$ cat src/rtl/pipe_hazard_unit_pkg.sv
// Shared definitions for the pipeline hazard unit: forwarding-select
// encodings, the per-stage tracking record and a writer-match helper.
package pipe_hazard_unit_pkg;

  // Operand source selection encodings driven on fwd_sel.
  localparam logic [1:0] FWD_RF  = 2'd0;
  localparam logic [1:0] FWD_EX  = 2'd1;
  localparam logic [1:0] FWD_MEM = 2'd2;
  localparam logic [1:0] FWD_WB  = 2'd3;

  // Tracking records hold addresses zero-extended to this width, so the
  // unit supports any ADDR_W up to MAX_ADDR_W.
  localparam int unsigned MAX_ADDR_W = 16;

  // One pipeline stage's view of the instruction it holds.
  typedef struct packed {
    logic                  valid;
    logic                  we;
    logic [MAX_ADDR_W-1:0] wa;
    logic                  is_load;
  } stage_t;

  // A stage writes 'addr' only if it holds a real, register-writing instruction.
  function automatic logic is_writer(input stage_t s, input logic [MAX_ADDR_W-1:0] addr);
    return s.valid && s.we && (s.wa == addr);
  endfunction

endpackage

$ cat src/rtl/pipe_hazard_unit_src_cmp.sv
// Per-source hazard comparator: picks the forwarding source for one
// operand and flags whether that operand forces an interlock.
module hazard_src_cmp
  import pipe_hazard_unit_pkg::*;
#(
  parameter int FWD_EN = 1
) (
  input  logic                  check,
  input  logic [MAX_ADDR_W-1:0] src,
  input  stage_t                ex,
  input  stage_t                mem,
  input  stage_t                wb,
  output logic [1:0]            fwd_sel,
  output logic                  hazard
);

  logic ex_hit;
  logic mem_hit;
  logic wb_hit;
  logic unused_load_bits;

  assign ex_hit  = check && is_writer(ex, src);
  assign mem_hit = check && is_writer(mem, src);
  assign wb_hit  = check && is_writer(wb, src);

  // Older stages' load flags never matter: their data is already available.
  assign unused_load_bits = mem.is_load ^ wb.is_load;

  // Youngest matching writer wins; without forwarding, EX/MEM writers interlock.
  always_comb begin
    fwd_sel = FWD_RF;
    hazard  = 1'b0;
    if (FWD_EN != 0) begin
      if (ex_hit) begin
        fwd_sel = FWD_EX;
        hazard  = ex.is_load;
      end else if (mem_hit) begin
        fwd_sel = FWD_MEM;
      end else if (wb_hit) begin
        fwd_sel = FWD_WB;
      end else begin
        fwd_sel = FWD_RF;
      end
    end else begin
      hazard = ex_hit || mem_hit;
    end
  end

endmodule

$ cat src/rtl/pipe_hazard_unit.sv
// Pipeline hazard unit: tracks EX/MEM/WB writers, resolves operand
// forwarding per source, and generates stall/flush plus a stall counter.
module pipe_hazard_unit
  import pipe_hazard_unit_pkg::*;
#(
  parameter int ADDR_W  = 4,
  parameter int NUM_SRC = 2,
  parameter int FWD_EN  = 1,
  parameter int CNT_W   = 16
) (
  input  logic                             clk,
  input  logic                             reset,
  input  logic                             rf_valid,
  input  logic                             rf_we,
  input  logic [ADDR_W-1:0]                rf_wa,
  input  logic                             rf_is_load,
  input  logic [NUM_SRC-1:0][ADDR_W-1:0]   rf_src_addr,
  input  logic [NUM_SRC-1:0]               rf_src_used,
  input  logic                             branch_taken,
  output logic [NUM_SRC-1:0][1:0]          fwd_sel,
  output logic                             stall,
  output logic                             flush,
  output logic                             ex_valid,
  output logic                             mem_valid,
  output logic                             wb_valid,
  output logic [CNT_W-1:0]                 stall_cnt
);

  localparam logic [CNT_W-1:0] CNT_MAX = {CNT_W{1'b1}};

  stage_t               ex_r;
  stage_t               mem_r;
  stage_t               wb_r;
  stage_t               rf_stage_s;
  logic [NUM_SRC-1:0]   hazard_s;
  logic [CNT_W-1:0]     stall_cnt_r;

  for (genvar i = 0; i < NUM_SRC; i++) begin : g_src
    hazard_src_cmp #(
      .FWD_EN (FWD_EN)
    ) u_cmp (
      .check   (rf_valid && rf_src_used[i]),
      .src     (MAX_ADDR_W'(rf_src_addr[i])),
      .ex      (ex_r),
      .mem     (mem_r),
      .wb      (wb_r),
      .fwd_sel (fwd_sel[i]),
      .hazard  (hazard_s[i])
    );
  end

  assign stall = |hazard_s;
  // A taken branch is only acted on once the RF instruction is allowed to move.
  assign flush = branch_taken && rf_valid && !stall;

  // Record entering EX; a stall turns it into a bubble (branch itself still enters).
  always_comb begin
    rf_stage_s         = '0;
    rf_stage_s.valid   = rf_valid && !stall;
    rf_stage_s.we      = rf_we;
    rf_stage_s.wa      = MAX_ADDR_W'(rf_wa);
    rf_stage_s.is_load = rf_is_load;
  end

  // Advance the tracking pipeline every cycle; reset discards all writers.
  always_ff @(posedge clk) begin
    if (reset) begin
      ex_r  <= '0;
      mem_r <= '0;
      wb_r  <= '0;
    end else begin
      ex_r  <= rf_stage_s;
      mem_r <= ex_r;
      wb_r  <= mem_r;
    end
  end

  // Count stalled cycles, saturating at the counter's maximum.
  always_ff @(posedge clk) begin
    if (reset) begin
      stall_cnt_r <= '0;
    end else if (stall && (stall_cnt_r != CNT_MAX)) begin
      stall_cnt_r <= stall_cnt_r + {{(CNT_W-1){1'b0}}, 1'b1};
    end else begin
      stall_cnt_r <= stall_cnt_r;
    end
  end

  assign ex_valid  = ex_r.valid;
  assign mem_valid = mem_r.valid;
  assign wb_valid  = wb_r.valid;
  assign stall_cnt = stall_cnt_r;

endmodule

$ cat config.mk
export PLATFORM = ihp-sg13g2
export DESIGN_NAME = pipe_hazard_unit
export DESIGN_NICKNAME = d
export VERILOG_FILES = /design/src/rtl/pipe_hazard_unit_pkg.sv /design/src/rtl/pipe_hazard_unit_src_cmp.sv /design/src/rtl/pipe_hazard_unit.sv
export SDC_FILE = /design/constraint.sdc
export NUM_CORES = 1
export LEC_CHECK = 0
export BUFFER_PORTS_ARGS = -buffer_cell sg13g2_buf_2
export CAP_MARGIN = 30
export CORE_ASPECT_RATIO = 0.6
export CORE_UTILIZATION = 50
export DETAILED_ROUTE_END_ITERATION = 7
export PLACE_DENSITY = 0.74
export SKIP_CTS_REPAIR_TIMING = 1
export SLEW_MARGIN = 20
export SYNTH_ARGS = -nofsm -noshare
export SYNTH_HDL_FRONTEND = slang
export SYNTH_SLANG_ARGS = --single-unit
$ cat constraint.sdc
create_clock -name clk -period 1.1 [get_ports clk]
set_input_delay 0.11 -clock clk [delete_from_list [all_inputs] [get_ports clk]]
set_output_delay 0.11 -clock clk [all_outputs]
set_load 0.02 [all_outputs]
$ cat ihp-sg13g2_excerpts/config.mk
# From ihp-sg13g2/config.mk (excerpt)
# The design's config.mk overrides what is set with ?=.
export DONT_USE_CELLS += \
sg13g2_lgcp_1 \
sg13g2_sighold \
sg13g2_slgcp_1 \
sg13g2_dfrbp_2
export IO_PLACER_V ?= Metal2
export IO_PLACER_H ?= Metal3
export CORE_MARGIN ?= 17.5
export PLACE_DENSITY ?= 0.65
export MIN_ROUTING_LAYER    ?= Metal2
export MAX_ROUTING_LAYER    ?= Metal5
$ cat ihp-sg13g2_excerpts/tech.lef
# From ihp-sg13g2/lef/sg13g2_tech.lef (excerpt)
LAYER Metal2
  TYPE ROUTING ;
  DIRECTION VERTICAL ;
  PITCH 0.48 ;
  WIDTH 0.20 ;
END Metal2
LAYER Metal3
  TYPE ROUTING ;
  DIRECTION HORIZONTAL ;
  PITCH 0.42 ;
  WIDTH 0.20 ;
END Metal3
LAYER Metal4
  TYPE ROUTING ;
  DIRECTION VERTICAL ;
  PITCH 0.48 ;
  WIDTH 0.20 ;
END Metal4
LAYER Metal5
  TYPE ROUTING ;
  DIRECTION HORIZONTAL ;
  PITCH 0.42 ;
  WIDTH 0.20 ;
END Metal5
# From ihp-sg13g2/lef/sg13g2_stdcell.lef (excerpt)
SITE CoreSite
  CLASS CORE ;
  SIZE 0.48 BY 3.78 ;
END CoreSite
$ cat ihp-sg13g2_excerpts/setRC.tcl
# From ihp-sg13g2/setRC.tcl (excerpt)
# Resistance in kohm and capacitance in pF, per um of wire. Final timing uses extracted values instead.
set_layer_rc -layer Metal2 -resistance 2.53519E-03 -capacitance 1.69121E-04
set_layer_rc -layer Metal3 -resistance 1.54329E-03 -capacitance 1.82832E-04
set_layer_rc -layer Metal4 -resistance 6.31424E-04 -capacitance 1.66454E-04
set_layer_rc -layer Metal5 -resistance 6.84051E-04 -capacitance 8.57431E-05
set_wire_rc -signal -resistance 2.07259E-03 -capacitance 1.73072E-04
set_wire_rc -clock -resistance 2.48603E-03 -capacitance 1.44812E-04
$ cat ihp-sg13g2_excerpts/cells.lib
/* Parts of the Liberty data used for synthesis and timing (excerpt, values as in the source). It
   holds, for a selection of cell families, the type with the most instances after synthesis of run
   1. It also covers part of the worst setup path after layout of run 1. Delay tables are given for
   some arcs of that path. Everything else is left out. */
/* ihp-sg13g2/lib/sg13g2_stdcell_typ_1p20V_25C.lib */
library (sg13g2_stdcell_typ_1p20V_25C) {
  delay_model : table_lookup;
  capacitive_load_unit (1,pf);
  leakage_power_unit : "1pW";
  time_unit : "1ns";
  voltage_unit : "1V";
  nom_temperature : 25;
  nom_voltage : 1.2;
  operating_conditions (sg13g2_stdcell_typ_1p20V_25C) {
    process : 1;
    temperature : 25;
    voltage : 1.2;
  }
  lu_table_template (TIMING_DELAY_7x7ds1) {
    variable_1 : input_net_transition;
    variable_2 : total_output_net_capacitance;
  }
  cell (sg13g2_buf_8) {
    area : 23.5872;
    pin (X) {
      direction : "output";
      function : "A";
      timing () {
        related_pin : "A";
        timing_sense : positive_unate;
        timing_type : combinational;
        cell_fall (TIMING_DELAY_7x7ds1) {
          index_1 ("0.0186, 0.0966, 0.174, 0.3294, 0.6408, 1.263, 2.5074");
          index_2 ("0.001, 0.1872, 0.312, 0.5184, 0.864, 1.44, 2.4");
          values ( \
            "0.0630408, 0.128584, 0.164302, 0.222447, 0.319423, 0.480942, 0.749679", \
            "0.100198, 0.166951, 0.202729, 0.260967, 0.357986, 0.519298, 0.787991", \
            "0.124937, 0.193854, 0.229647, 0.287936, 0.384826, 0.546217, 0.814808", \
            "0.160674, 0.234479, 0.270332, 0.328381, 0.425315, 0.58644, 0.855168", \
            "0.209615, 0.292884, 0.329405, 0.386781, 0.483137, 0.643491, 0.912004", \
            "0.270826, 0.368124, 0.405768, 0.465241, 0.5607, 0.720198, 0.98756", \
            "0.347584, 0.465706, 0.509064, 0.569767, 0.666411, 0.82741, 1.09411" \
          );
        }
      }
    }
    pin (A) {
      direction : "input";
      capacitance : 0.00856578;
    }
  }
  cell (sg13g2_dfrbpq_1) {
    area : 48.9888;
    cell_leakage_power : 510.516;
    pin (Q) {
      direction : "output";
      function : "IQ";
    }
    pin (CLK) {
      direction : "input";
      capacitance : 0.00276968;
    }
    pin (D) {
      direction : "input";
      capacitance : 0.00141962;
    }
    pin (RESET_B) {
      direction : "input";
      capacitance : 0.00508666;
    }
    ff (IQ,IQN) {
      clear : "RESET_B'";
      clocked_on : "CLK";
      next_state : "D";
    }
  }
  cell (sg13g2_mux2_1) {
    area : 18.144;
    cell_leakage_power : 246.339;
    pin (X) {
      direction : "output";
      function : "(!S*A0)+(S*A1)";
    }
    pin (A0) {
      direction : "input";
      capacitance : 0.00278055;
    }
    pin (A1) {
      direction : "input";
      capacitance : 0.00288461;
    }
    pin (S) {
      direction : "input";
      capacitance : 0.00505031;
    }
  }
  cell (sg13g2_nand4_1) {
    area : 10.8864;
    cell_leakage_power : 91.5718;
    pin (Y) {
      direction : "output";
      function : "!(A*B*C*D)";
      timing () {
        related_pin : "C";
        timing_sense : negative_unate;
        timing_type : combinational;
        cell_fall (TIMING_DELAY_7x7ds1) {
          index_1 ("0.0186, 0.0966, 0.174, 0.3294, 0.6408, 1.263, 2.5074");
          index_2 ("0.001, 0.0234, 0.039, 0.0648, 0.108, 0.18, 0.3");
          values ( \
            "0.0791897, 0.257114, 0.379621, 0.581898, 0.920276, 1.48483, 2.42468", \
            "0.10484, 0.287102, 0.410026, 0.612881, 0.951772, 1.51633, 2.45636", \
            "0.122763, 0.31317, 0.436788, 0.639716, 0.978718, 1.5433, 2.48382", \
            "0.149237, 0.359991, 0.487556, 0.692292, 1.03187, 1.59691, 2.53813", \
            "0.184844, 0.43981, 0.57861, 0.793643, 1.13878, 1.70466, 2.64554", \
            "0.231357, 0.56474, 0.728882, 0.968928, 1.3381, 1.91894, 2.86522", \
            "0.305536, 0.750595, 0.96008, 1.24848, 1.67121, 2.30329, 3.28792" \
          );
        }
      }
    }
    pin (A) {
      direction : "input";
      capacitance : 0.00287103;
    }
    pin (B) {
      direction : "input";
      capacitance : 0.00301034;
    }
    pin (C) {
      direction : "input";
      capacitance : 0.00302907;
    }
    pin (D) {
      direction : "input";
      capacitance : 0.00299934;
    }
  }
  cell (sg13g2_nor2b_1) {
    area : 9.072;
    cell_leakage_power : 130.258;
    pin (Y) {
      direction : "output";
      function : "!(A+!B_N)";
    }
    pin (A) {
      direction : "input";
      capacitance : 0.00292348;
    }
    pin (B_N) {
      direction : "input";
      capacitance : 0.00226593;
    }
  }
  cell (sg13g2_nor3_1) {
    area : 9.072;
    pin (Y) {
      direction : "output";
      function : "!(A+B+C)";
      timing () {
        related_pin : "A";
        timing_sense : negative_unate;
        timing_type : combinational;
        cell_rise (TIMING_DELAY_7x7ds1) {
          index_1 ("0.0186, 0.0966, 0.174, 0.3294, 0.6408, 1.263, 2.5074");
          index_2 ("0.001, 0.0234, 0.039, 0.0648, 0.108, 0.18, 0.3");
          values ( \
            "0.0767666, 0.275602, 0.412142, 0.637529, 1.01487, 1.64369, 2.69153", \
            "0.10234, 0.302984, 0.439952, 0.666129, 1.04405, 1.67329, 2.72087", \
            "0.117871, 0.324683, 0.461865, 0.68812, 1.06613, 1.6956, 2.74491", \
            "0.138629, 0.36402, 0.503558, 0.730314, 1.10864, 1.73853, 2.78774", \
            "0.162883, 0.429912, 0.579687, 0.813857, 1.19485, 1.82446, 2.87327", \
            "0.189889, 0.530382, 0.701577, 0.958264, 1.3575, 1.99605, 3.04455", \
            "0.23146, 0.67351, 0.885641, 1.18532, 1.63072, 2.31122, 3.38852" \
          );
        }
      }
    }
    pin (A) {
      direction : "input";
      capacitance : 0.00301098;
    }
    pin (B) {
      direction : "input";
      capacitance : 0.00302226;
    }
    pin (C) {
      direction : "input";
      capacitance : 0.00289876;
    }
  }
  cell (sg13g2_xnor2_1) {
    area : 14.5152;
    cell_leakage_power : 194.767;
    pin (Y) {
      direction : "output";
      function : "!(A^B)";
    }
    pin (A) {
      direction : "input";
      capacitance : 0.00562179;
    }
    pin (B) {
      direction : "input";
      capacitance : 0.00508831;
    }
  }
}
; ---- Use of the excerpt's cells after synthesis of run 1
[synth_cell_usage]
columns = cell_type, n, area_um2
row1 = dfrbpq_1, 35, 1714.6
row2 = nor2b_1, 23, 208.7
row3 = nand4_1, 14, 152.4
row4 = xnor2_1, 12, 174.2
row5 = mux2_1, 9, 163.3
row6 = nor3_1, 9, 81.6
row7 = buf_8, 1, 23.6
row8 = types not in the excerpt (24), 103, 1016.0
row9 = all cells, 206, 3534.3

; ---- Worst setup path after layout of run 1, arc by arc
; Loads are pin plus wire capacitance. Wire resistance can move a delay away from a plain table lookup.
[layout_launch]
path_type = register -> register
launch_clk_at_ns = 0.2204
[layout_arcs]
columns = cell_type, pins, edge_in_out, input_wire_delay_ns, in_slew_ns, fanout, load_cap_pF, arc_delay_ns
row1 = dfrbpq_2, CLK to Q, rise to rise, 0.0000, 0.0427, 3, 0.0107, 0.1942
row2 = nand4_1, C to Y, rise to fall, 0.0000, 0.0359, 2, 0.0085, 0.1446
row3 = nor3_1, A to Y, fall to rise, 0.0001, 0.1264, 1, 0.0042, 0.1373
row4 = a22oi_1, A2 to Y, rise to fall, 0.0000, 0.0967, 2, 0.0098, 0.1186
row5 = buf_1, A to X, fall to fall, 0.0001, 0.0884, 1, 0.0118, 0.1092
row6 = buf_8, A to X, fall to fall, 0.0002, 0.0465, 8, 0.0618, 0.0976
row7 = buf_2, A to X, fall to fall, 0.0008, 0.0380, 1, 0.0105, 0.0828
row8 = buf_8, A to X, fall to fall, 0.0001, 0.0290, 2, 0.0078, 0.0704
row9 = or3_1, C to X, fall to fall, 0.0000, 0.0190, 1, 0.0082, 0.1366
row10 = a21oi_2, A2 to Y, fall to rise, 0.0001, 0.0484, 1, 0.0053, 0.0744
[layout_capture]
arrival_time_ns = 1.3876
t_required_ns = 1.1987
setup_slack_ns = -0.1888

==> results.toml, run 1 <==
[outcome]
run_status = "finished, violations left"
failing_checks = "negative setup slack"

[worst_setup_path]
critical_path.startpoint_type = "register"
worstPathArrival_ns = 1.39
series_of_cell_instances_along_the_critical_path = "nand4_1 > nor3_1 > a22oi_1 > buf_1 > buf_8 > buf_2 > buf_8 > or3_1 > a21oi_2"
crit_path_top_delay_cell = "sg13g2_dfrbpq_2"
timing_worst_setup_path_type = "register to register"
critical_path.n_buffers_inverters = 4
worstPathRequired_ns = 1.20
cp_top_family = "simple AND/OR/NAND/NOR gates"
critPathMaxFanout = 8
worst_path_largest_cell_delay_ns = 0.19
timing.critical_path.to_type = "register"
cpMostUsedCell = "sg13g2_buf_8"

[timing]
finalHoldViolations = 0
timing_worst_slew_pin_value_ns = 0.200
fin_worst_skew_ns = 0.00581
setup_repair_after_global_routing_missed_its_margin = "yes"
final.period_utilization_pct = 117
fanout_violations = 0
timing.final.ws_setup_ns = -0.189
max_slew_margin_pct = 92.0
maxClockFrequency_mhz = 776
finalSetupViolations = 22
whs_ns = 0.0361
finalWorstPathRequiredPeriod_ns = 1.29
timing.final.max_slew_violations = 0

[global_routing]
first_global_vias = 1891
grt_first_pass_wirelength_um = 11500
global_route_track_usage_on_metal2_pct = 17.3
globalRouteOverflowTotal = 0
grt_max_degree = 9
groute.usage.overall_pct = 7.38
initial_antenna_violation_count = 0
metal3_usage_pct = 12.5
grt-busiest-layer = "Metal2"
groute.layer.metal4.usage_pct = 0.268

[power_and_ir_drop]
power_switching_w = 0.000411
internal-power_w = 0.00217
p_seq_share_pct = 68.5
cell_pwr_density_mw_per_mm2 = 513
p_leak_nw = 126
share_of_total_power_consumed_by_net_switching_pct = 15.9
clock_power_share_pct = 24.5
pwr-share-comb_pct = 7.0
max_rail_drop_vdd_v = 0.00837

[cts]
cts_tree = "built"
htree_num_levels = 3
num_cts_buffers = 9
cts.reportedPaths.clkPinSlew_ns = 0.04
max-clock-path-buffers = 2
root_buffer = "sg13g2_buf_4"
clock_latency_ns = 0.22
clock_sinks = 35

[logic_synthesis]
ys_seq_area_share_pct = 48.5
synthesis.area_per_instance_um2 = 17.2
yosysMostFrequentCell = "sg13g2_dfrbpq_1"
synthDominantAreaCellType = "sg13g2_dfrbpq_1"
synth_top_cells_by_area = "sg13g2_dfrbpq_1 (49%), sg13g2_nor2b_1 (5.9%), sg13g2_xnor2_1 (4.9%)"
synthFlopType = "sg13g2_dfrbpq_1"
synth_top_area_share_pct = 48.5
synth-warning-count = 1
post_synth_inst_count = 206
ys_ff_latch = 35
post_synth_most_frequent_cells = "sg13g2_dfrbpq_1 (35), sg13g2_nor2b_1 (23), sg13g2_nor2_1 (20)"
synth_cell_type_count = 31
mappedNetlistArea_mm2 = 0.00353

[routing]
routed-via-count = 1841
drtIter0Drc = 97
drt_first_pass_iters = 4
postRouteAntennaNets = 0
residual_drc_count = 0
avgViaCountPerCell = 5.17
routed_wl_um = 7520
wire_per_inst_um = 21.1

[layout]
drive_gt1_share_pct = 28.4
nFillCells = 289
area_used_by_multi_input_combinational_logic_mm2 = 0.00178
area.growth.synth_to_final_pct = 42.2
number_of_diodes_added_for_antenna_fixing = 0
storage_cell_area_mm2 = 0.00174
nNetsFinal = 371
finalNonFillerCells = 356

[placement]
place.detailed.hpwl_um = 6060
gp_congestion = 0.469
place.port_buffers = 44
post-place-cells = 333

[floorplanning]
die_area_mm2 = 0.0144
floorplan.core_area_mm2 = 0.00653
die_height_um = 100
floorplan.rows = 16
chipWidth_um = 144
num_tap_cells = 0
top_level_ports = 45
initial_utilization_pct = 54.1

[hold_path]
min_path_type = "input pin to register"

[flow_run]
drv_cap = 0
## layout make-up
cell class              count  share of cell area, %
tie cells                  35                   5.05
clock inverters             5                  0.542
repair buffers            109                   20.6
flip-flops and latches     35                   34.6
multi-input cells         152                   35.3
inverters                   9                  0.975
clock buffers              11                   2.89
## routing by layer
metal	routed length, µm	vias up
Metal5	0	-
Metal4	189	0
Metal3	3440	46
Metal2	3880	798
Metal1	-	997
## sequential cells by signal, summed over array words and instances (netlist names)
| name | flops |
|---|---|
| ex_r | 6 |
| ex_valid | 1 |
| mem_r | 5 |
| mem_valid | 1 |
| stall_cnt | 16 |
| wb_r | 5 |
| wb_valid | 1 |
## per-stage QoR
| step | TNS [ns] | setup slack, ns | instance area (µm²) | utilization [%] | power (W) |
|---|---|---|---|---|---|
| 3_3_place_gp | -0.937 | -0.105 | 4580 | 70.2 | 0.00194 |
| 2_1_floorplan | -0.0963 | -0.0220 | 3830 | - | 0.00187 |
| 4_1_cts | -2.28 | -0.292 | 4760 | 72.8 | 0.00258 |
| 6_report | -2.61 | -0.189 | 5030 | 76.9 | 0.00258 |
| 3_5_place_dp | -1.18 | -0.121 | 4580 | 70.2 | 0.00195 |
| 5_1_grt | -5.09 | -0.303 | 5030 | 76.9 | 0.00267 |
## power groups by stage
stage	combinational (W)	clock, W	sequential, W
after global placement	0.000160	0	0.00178
after detailed placement	0.000164	0	0.00178
after floorplan	0.0000864	0	0.00178
after CTS	0.000165	0.000652	0.00176
final	0.000181	0.000633	0.00177
after global routing	0.000200	0.000707	0.00177
## cell usage in the layout (no fill, tap or decap), types with 4 or more instances in the layout
master,synthesis,routed
sg13g2_nor2_1,20,17
sg13g2_o21ai_1,9,9
sg13g2_nor2b_1,23,23
sg13g2_nand3_1,5,5
sg13g2_inv_1,9,14
sg13g2_nand2_1,8,6
sg13g2_or3_1,5,5
sg13g2_dfrbpq_1,35,21
sg13g2_dfrbpq_2,0,14
sg13g2_nor2_2,1,4
sg13g2_nor3_2,2,8
sg13g2_mux2_1,9,9
sg13g2_tiehi,1,35
sg13g2_buf_2,1,46
sg13g2_xnor2_1,12,12
sg13g2_buf_1,5,56
sg13g2_buf_4,2,10
sg13g2_buf_8,1,7
sg13g2_nor4_2,2,5
sg13g2_xor2_1,12,12
sg13g2_nand4_1,14,14
## logic make-up after synthesis
| logic type | synth area share (%) |
|---|---|
| multiplexers | 4.62 |
| other | 0.205 |
| XOR/XNOR | 9.86 |
| AO/OA/AOI/OAI | 4.51 |
| AND/OR/NAND/NOR | 28.1 |
| buffers and inverters | 4.16 |
| flip-flops | 48.5 |
## worst reg2reg max path: cells and delay by family (launching register included)
family / cells / stage delay, ns
flip-flops: 1 / 0.19
AND/OR/NAND/NOR: 3 / 0.42
AO/OA/AOI/OAI: 2 / 0.19
buffers and inverters: 4 / 0.36
## final timing paths
kind / start / endpoint / slack, ns / cells after the start
worst max-delay path: ex_valid$_SDFF_PP0_ / stall_cnt[13]$_SDFFE_PP0P_ / -0.19 / 9
worst min-delay path: rf_wa[2] / ex_r[3]$_SDFF_PP0_ / 0.04 / 2
worst max register to register: ex_valid$_SDFF_PP0_ / stall_cnt[13]$_SDFFE_PP0P_ / -0.19 / 9
worst min register to register: mem_valid$_SDFF_PP0_ / wb_valid$_SDFF_PP0_ / 0.30 / 1
Power figures use the tool's default switching activity.
==> run 2, diff against run 1 <==
Settings changed: CORE_UTILIZATION 50 to 45, PLACE_DENSITY 0.74 to 0.67, TNS_END_PERCENT set to 10.
==> results.toml, run 2 (synthesis results as in run 1) <==
[outcome]
run_status = "finished, violations left"
failing_checks = "negative setup slack"

[worst_setup_path]
timing.critical_path.to_type = "primary output"
timing_worst_setup_path_type = "register to primary output"
critPathMaxFanout = 3
worstPathArrival_ns = 1.15
critical_path.startpoint_type = "register"
worstPathRequired_ns = 0.99

[power_and_ir_drop]
max_rail_drop_vdd_v = 0.00746
p_leak_nw = 177
internal-power_w = 0.00217
pwr-share-comb_pct = 6.7
power_switching_w = 0.000421
clock_power_share_pct = 25.0
p_seq_share_pct = 68.3
share_of_total_power_consumed_by_net_switching_pct = 16.3
cell_pwr_density_mw_per_mm2 = 534

[routing]
routed-via-count = 1754
highest-signal-layer = "Metal4"
drtIter0Drc = 65
avgViaCountPerCell = 5.00
postRouteAntennaNets = 0
wl_metal3_um = 3530
routed_wl_um = 7550
wire_per_inst_um = 21.5
residual_drc_count = 0
dr_wl_metal4_um = 101
drt_first_pass_iters = 4
wl_metal2_um = 3930

[floorplanning]
die_area_mm2 = 0.0155
floorplan.rows = 17
floorplan.core_area_mm2 = 0.00731
top_level_ports = 45
die_height_um = 104
initial_utilization_pct = 48.3
chipWidth_um = 149
num_tap_cells = 0

[timing]
final.period_utilization_pct = 114
fin_worst_skew_ns = 0.00664
fanout_violations = 0
timing.final.max_slew_violations = 0
max_slew_margin_pct = 92.2
timing.final.ws_setup_ns = -0.155
finalHoldViolations = 0
finalWorstPathRequiredPeriod_ns = 1.26
timing_worst_slew_pin_value_ns = 0.195
setup_repair_after_global_routing_missed_its_margin = "yes"
timing.setup.tns_ns = -1.81
maxClockFrequency_mhz = 797
finalSetupViolations = 22

[global_routing]
initial_antenna_violation_count = 0
grt_max_degree = 9
globalRouteOverflowTotal = 0
grt_first_pass_wirelength_um = 11100
groute.usage.overall_pct = 6.68
first_global_vias = 1812

[layout]
most_used_cells_in_the_layout_excluding_fill_and_tap_cells = "sg13g2_buf_1 (52), sg13g2_buf_2 (51), sg13g2_tiehi (35)"
nFillCells = 381
storage_cell_area_mm2 = 0.00174
area.growth.synth_to_final_pct = 37.2
max_reg_flops = 16
number_of_diodes_added_for_antenna_fixing = 0
final_common_cell = "sg13g2_buf_1"
post_layout_instance_area_mm2 = 0.00485
nNetsFinal = 366
finalNonFillerCells = 351
area_used_by_multi_input_combinational_logic_mm2 = 0.00175
postLayoutCoreUtil_pct = 66.3
drive_gt1_share_pct = 26.8

[cts]
cts.reportedPaths.clkPinSlew_ns = 0.04
clock_latency_ns = 0.23
max-clock-path-buffers = 2
cts_tree = "built"
htree_num_levels = 3
num_cts_buffers = 9
root_buffer = "sg13g2_buf_4"
clock_sinks = 35

[flow_run]
drv_cap = 0

[placement]
gp_congestion = 0.471
place.detailed.hpwl_um = 6140
post_dp_cell_area_mm2 = 0.00458
post-place-cells = 333
place.port_buffers = 44

[hold_path]
min_path_type = "input pin to register"
-- run 2: cell types whose count changed in the layout (fill, tap and decap cells not counted), sizes merged --
| cell | change |
|---|---|
| buf | -5 |
-- run 2: path summary, 6_finish.rpt --
check,start,cells after the start,end,slack (ns)
max reg2reg,ex_valid$_SDFF_PP0_,6,stall_cnt[10]$_SDFFE_PP0P_,-0.12
min reg2reg,mem_r[17]$_SDFF_PP0_,1,wb_r[17]$_SDFF_PP0_,0.30
min,rf_wa[0],2,ex_r[1]$_SDFF_PP0_,0.03
max,ex_r[4]$_SDFF_PP0_,6,flush,-0.16
-- run 2: cell type report --
type,instances,area share [%]
clock buffer,11,2.99
clock inverter,5,0.561
inverter,9,1.01
multi-input combinational,152,36.0
sequential,35,35.9
tie,35,5.24
timing repair buffer,104,18.3
-- run 2: per-layer routing --
metal / up-vias / GRT usage (%)
Metal1: 986 / -
Metal2: 746 / 15.4
Metal3: 22 / 11.7
Metal4: 0 / 0.0593
Metal5: - / 0
-- run 2: power groups by stage --
stage	clock network (W)	logic [W]	registers, W
floorplan	0	0.0000863	0.00178
global placement	0	0.000163	0.00178
detailed placement	0	0.000165	0.00178
CTS	0.000667	0.000166	0.00176
global route	0.000733	0.000192	0.00177
finish	0.000648	0.000174	0.00177
-- run 2: critical path, stage by stage, from the launching register on --
cell and delay [ns]:
sg13g2_dfrbpq_2 0.20, sg13g2_xor2_1 0.16, sg13g2_nor3_1 0.08, sg13g2_a22oi_1 0.14, sg13g2_buf_2 0.12, sg13g2_and3_1 0.14, sg13g2_buf_8 0.08
-- run 2: stage by stage --
step | setup WS (ns) | power, W | hold WS, ns
after global placement | -0.146 | 0.00194 | 0.263
after global routing | -0.215 | 0.00269 | 0.000578
final | -0.155 | 0.00259 | 0.0292
after floorplan | -0.0221 | 0.00187 | 0.200
after CTS | -0.202 | 0.00259 | 0.0171
after detailed placement | -0.115 | 0.00195 | 0.264
==> run 3, diff against run 2 <==
Settings changed: CTS_BUF_LIST set to sg13g2_buf_8, HOLD_SLACK_MARGIN set to 0.03, PLACE_DENSITY 0.67 to 0.64.
Clock period 1.1 ns to 1.38 ns, I/O delays scaled along.
==> results.toml, run 3 (synthesis results as in run 1) <==
[worst_setup_path]
worst_path_largest_cell_delay_ns = 0.20
cpMostUsedCell = "sg13g2_buf_2"
worstPathArrival_ns = 1.21
setup.worst_path.end = "flush"
crit_path_top_delay_cell = "sg13g2_dfrbpq_1"
timing.reg2reg.worst_path_depth = 6
worstPathRequired_ns = 1.24
setup.worst_path.start = "ex_valid$_SDFF_PP0_"
rr_startpoint = "ex_valid$_SDFF_PP0_"
series_of_cell_instances_along_the_critical_path = "nand4_1 > nor3_1 > a22oi_1 > buf_2 > and3_1 > buf_2"
timing.critical_path.to_type = "primary output"
regToRegEndpoint = "stall_cnt[10]$_SDFFE_PP0P_"
flop2flop_setup_slack_ns = 0.04
critPathMaxFanout = 6
critical_path.startpoint_type = "register"
timing_worst_setup_path_type = "register to primary output"

[power_and_ir_drop]
cell_pwr_density_mw_per_mm2 = 503
max_rail_drop_vdd_v = 0.00522
p_leak_nw = 191

[placement]
place.port_buffers = 44
gp_congestion = 0.467
place.detailed.hpwl_um = 5620
post_dp_cell_area_mm2 = 0.00424

[timing]
final.period_utilization_pct = 97.4
finalWorstPathRequiredPeriod_ns = 1.34
max_slew_margin_pct = 90.8
finalHoldViolations = 0
fin_worst_skew_ns = 0.00340
finalSetupViolations = 0
timing.setup.tns_ns = 0
fanout_violations = 0
maxClockFrequency_mhz = 744
timing.final.max_slew_violations = 0
setup_repair_after_global_routing_missed_its_margin = "yes"
timing_worst_slew_pin_value_ns = 0.231

[layout]
area.growth.synth_to_final_pct = 29.9
number_of_diodes_added_for_antenna_fixing = 0
max_reg_flops = 16
postLayoutCoreUtil_pct = 62.8
drive_gt1_share_pct = 20.6
nFillCells = 396
nNetsFinal = 337
post_layout_instance_area_mm2 = 0.00459
most_used_cells_in_the_layout_excluding_fill_and_tap_cells = "sg13g2_buf_2 (47), sg13g2_dfrbpq_1 (35), sg13g2_tiehi (35)"
final_common_cell = "sg13g2_buf_2"

[cts]
num_cts_buffers = 9
max-clock-path-buffers = 2
clock_sinks = 35
htree_num_levels = 3
cts_tree = "built"
root_buffer = "sg13g2_buf_8"
cts.reportedPaths.clkPinSlew_ns = 0.03
clock_latency_ns = 0.17

[floorplanning]
top_level_ports = 45
die_height_um = 104
floorplan.rows = 17
floorplan.core_area_mm2 = 0.00731
num_tap_cells = 0
die_area_mm2 = 0.0155
chipWidth_um = 149
initial_utilization_pct = 48.3

[global_routing]
groute.usage.overall_pct = 6.52
first_global_vias = 1774
initial_antenna_violation_count = 0
grt_max_degree = 9
globalRouteOverflowTotal = 0
grt_first_pass_wirelength_um = 11000

[routing]
wire_per_inst_um = 21.8
routed_wl_um = 6990
drtIter0Drc = 93
postRouteAntennaNets = 0
drt_first_pass_iters = 5
avgViaCountPerCell = 5.11
residual_drc_count = 0
routed-via-count = 1635

[flow_run]
drv_cap = 0

[outcome]
run_status = "finished, final reports clean"

[hold_path]
min_path_type = "input pin to register"
==> run 3: where the power goes <==
part | internal [W] | switching (W)
clock network | 0.000489 | 0.000289
registers | 0.00140 | 0.0000120
logic | 0.0000559 | 0.0000665
total | 0.00194 | 0.000368
==> run 3: worst min-delay path by stage <==
stage	startpoint	endpoint	slack [ns]	cells after the start
after floorplan	rf_is_load	ex_r[0]$_SDFF_PP0_	0.23	1
after global placement	mem_r[17]$_SDFF_PP0_	wb_r[17]$_SDFF_PP0_	0.28	1
after detailed placement	mem_r[17]$_SDFF_PP0_	wb_r[17]$_SDFF_PP0_	0.28	1
after CTS	rf_wa[0]	ex_r[1]$_SDFF_PP0_	0.11	2
after global routing	rf_we	ex_r[17]$_SDFF_PP0_	0.10	2
final	rf_we	ex_r[17]$_SDFF_PP0_	0.12	2
==> run 3: cell type report <==
cell class	count	area, µm²	area share (%)
clock inverters	5	27.2	0.593
tie cells	35	254	5.53
flip-flops and latches	35	1710	37.3
multi-input cells	152	1710	37.1
clock buffers	9	212	4.62
inverters	9	49.0	1.07
repair buffers	75	630	13.7
==> run 3: layer usage <==
metal | routed length, µm | track usage [%]
Metal5 | 0 | 0
Metal4 | 59 | 0
Metal3 | 3430 | 11.8
Metal2 | 3500 | 14.5
==> run 3: critical path, delay by kind of cell (launching register included) <==
kind,cells,cell delay [ns]
simple gates,3,0.40
buf+inv,2,0.25
flops,1,0.20
compound gates,1,0.18
==> run 3: stage by stage <==
step           instances  setup slack [ns]  total power, W  hold WS (ns)
6_report             320            0.0362         0.00231         0.119
5_1_grt              320           -0.0652         0.00239         0.100
4_1_cts              310           -0.0939         0.00232         0.108
3_5_place_dp         296           -0.0469         0.00154         0.282
3_3_place_gp         296            0.0212         0.00154         0.284
2_1_floorplan        240             0.221         0.00149         0.228
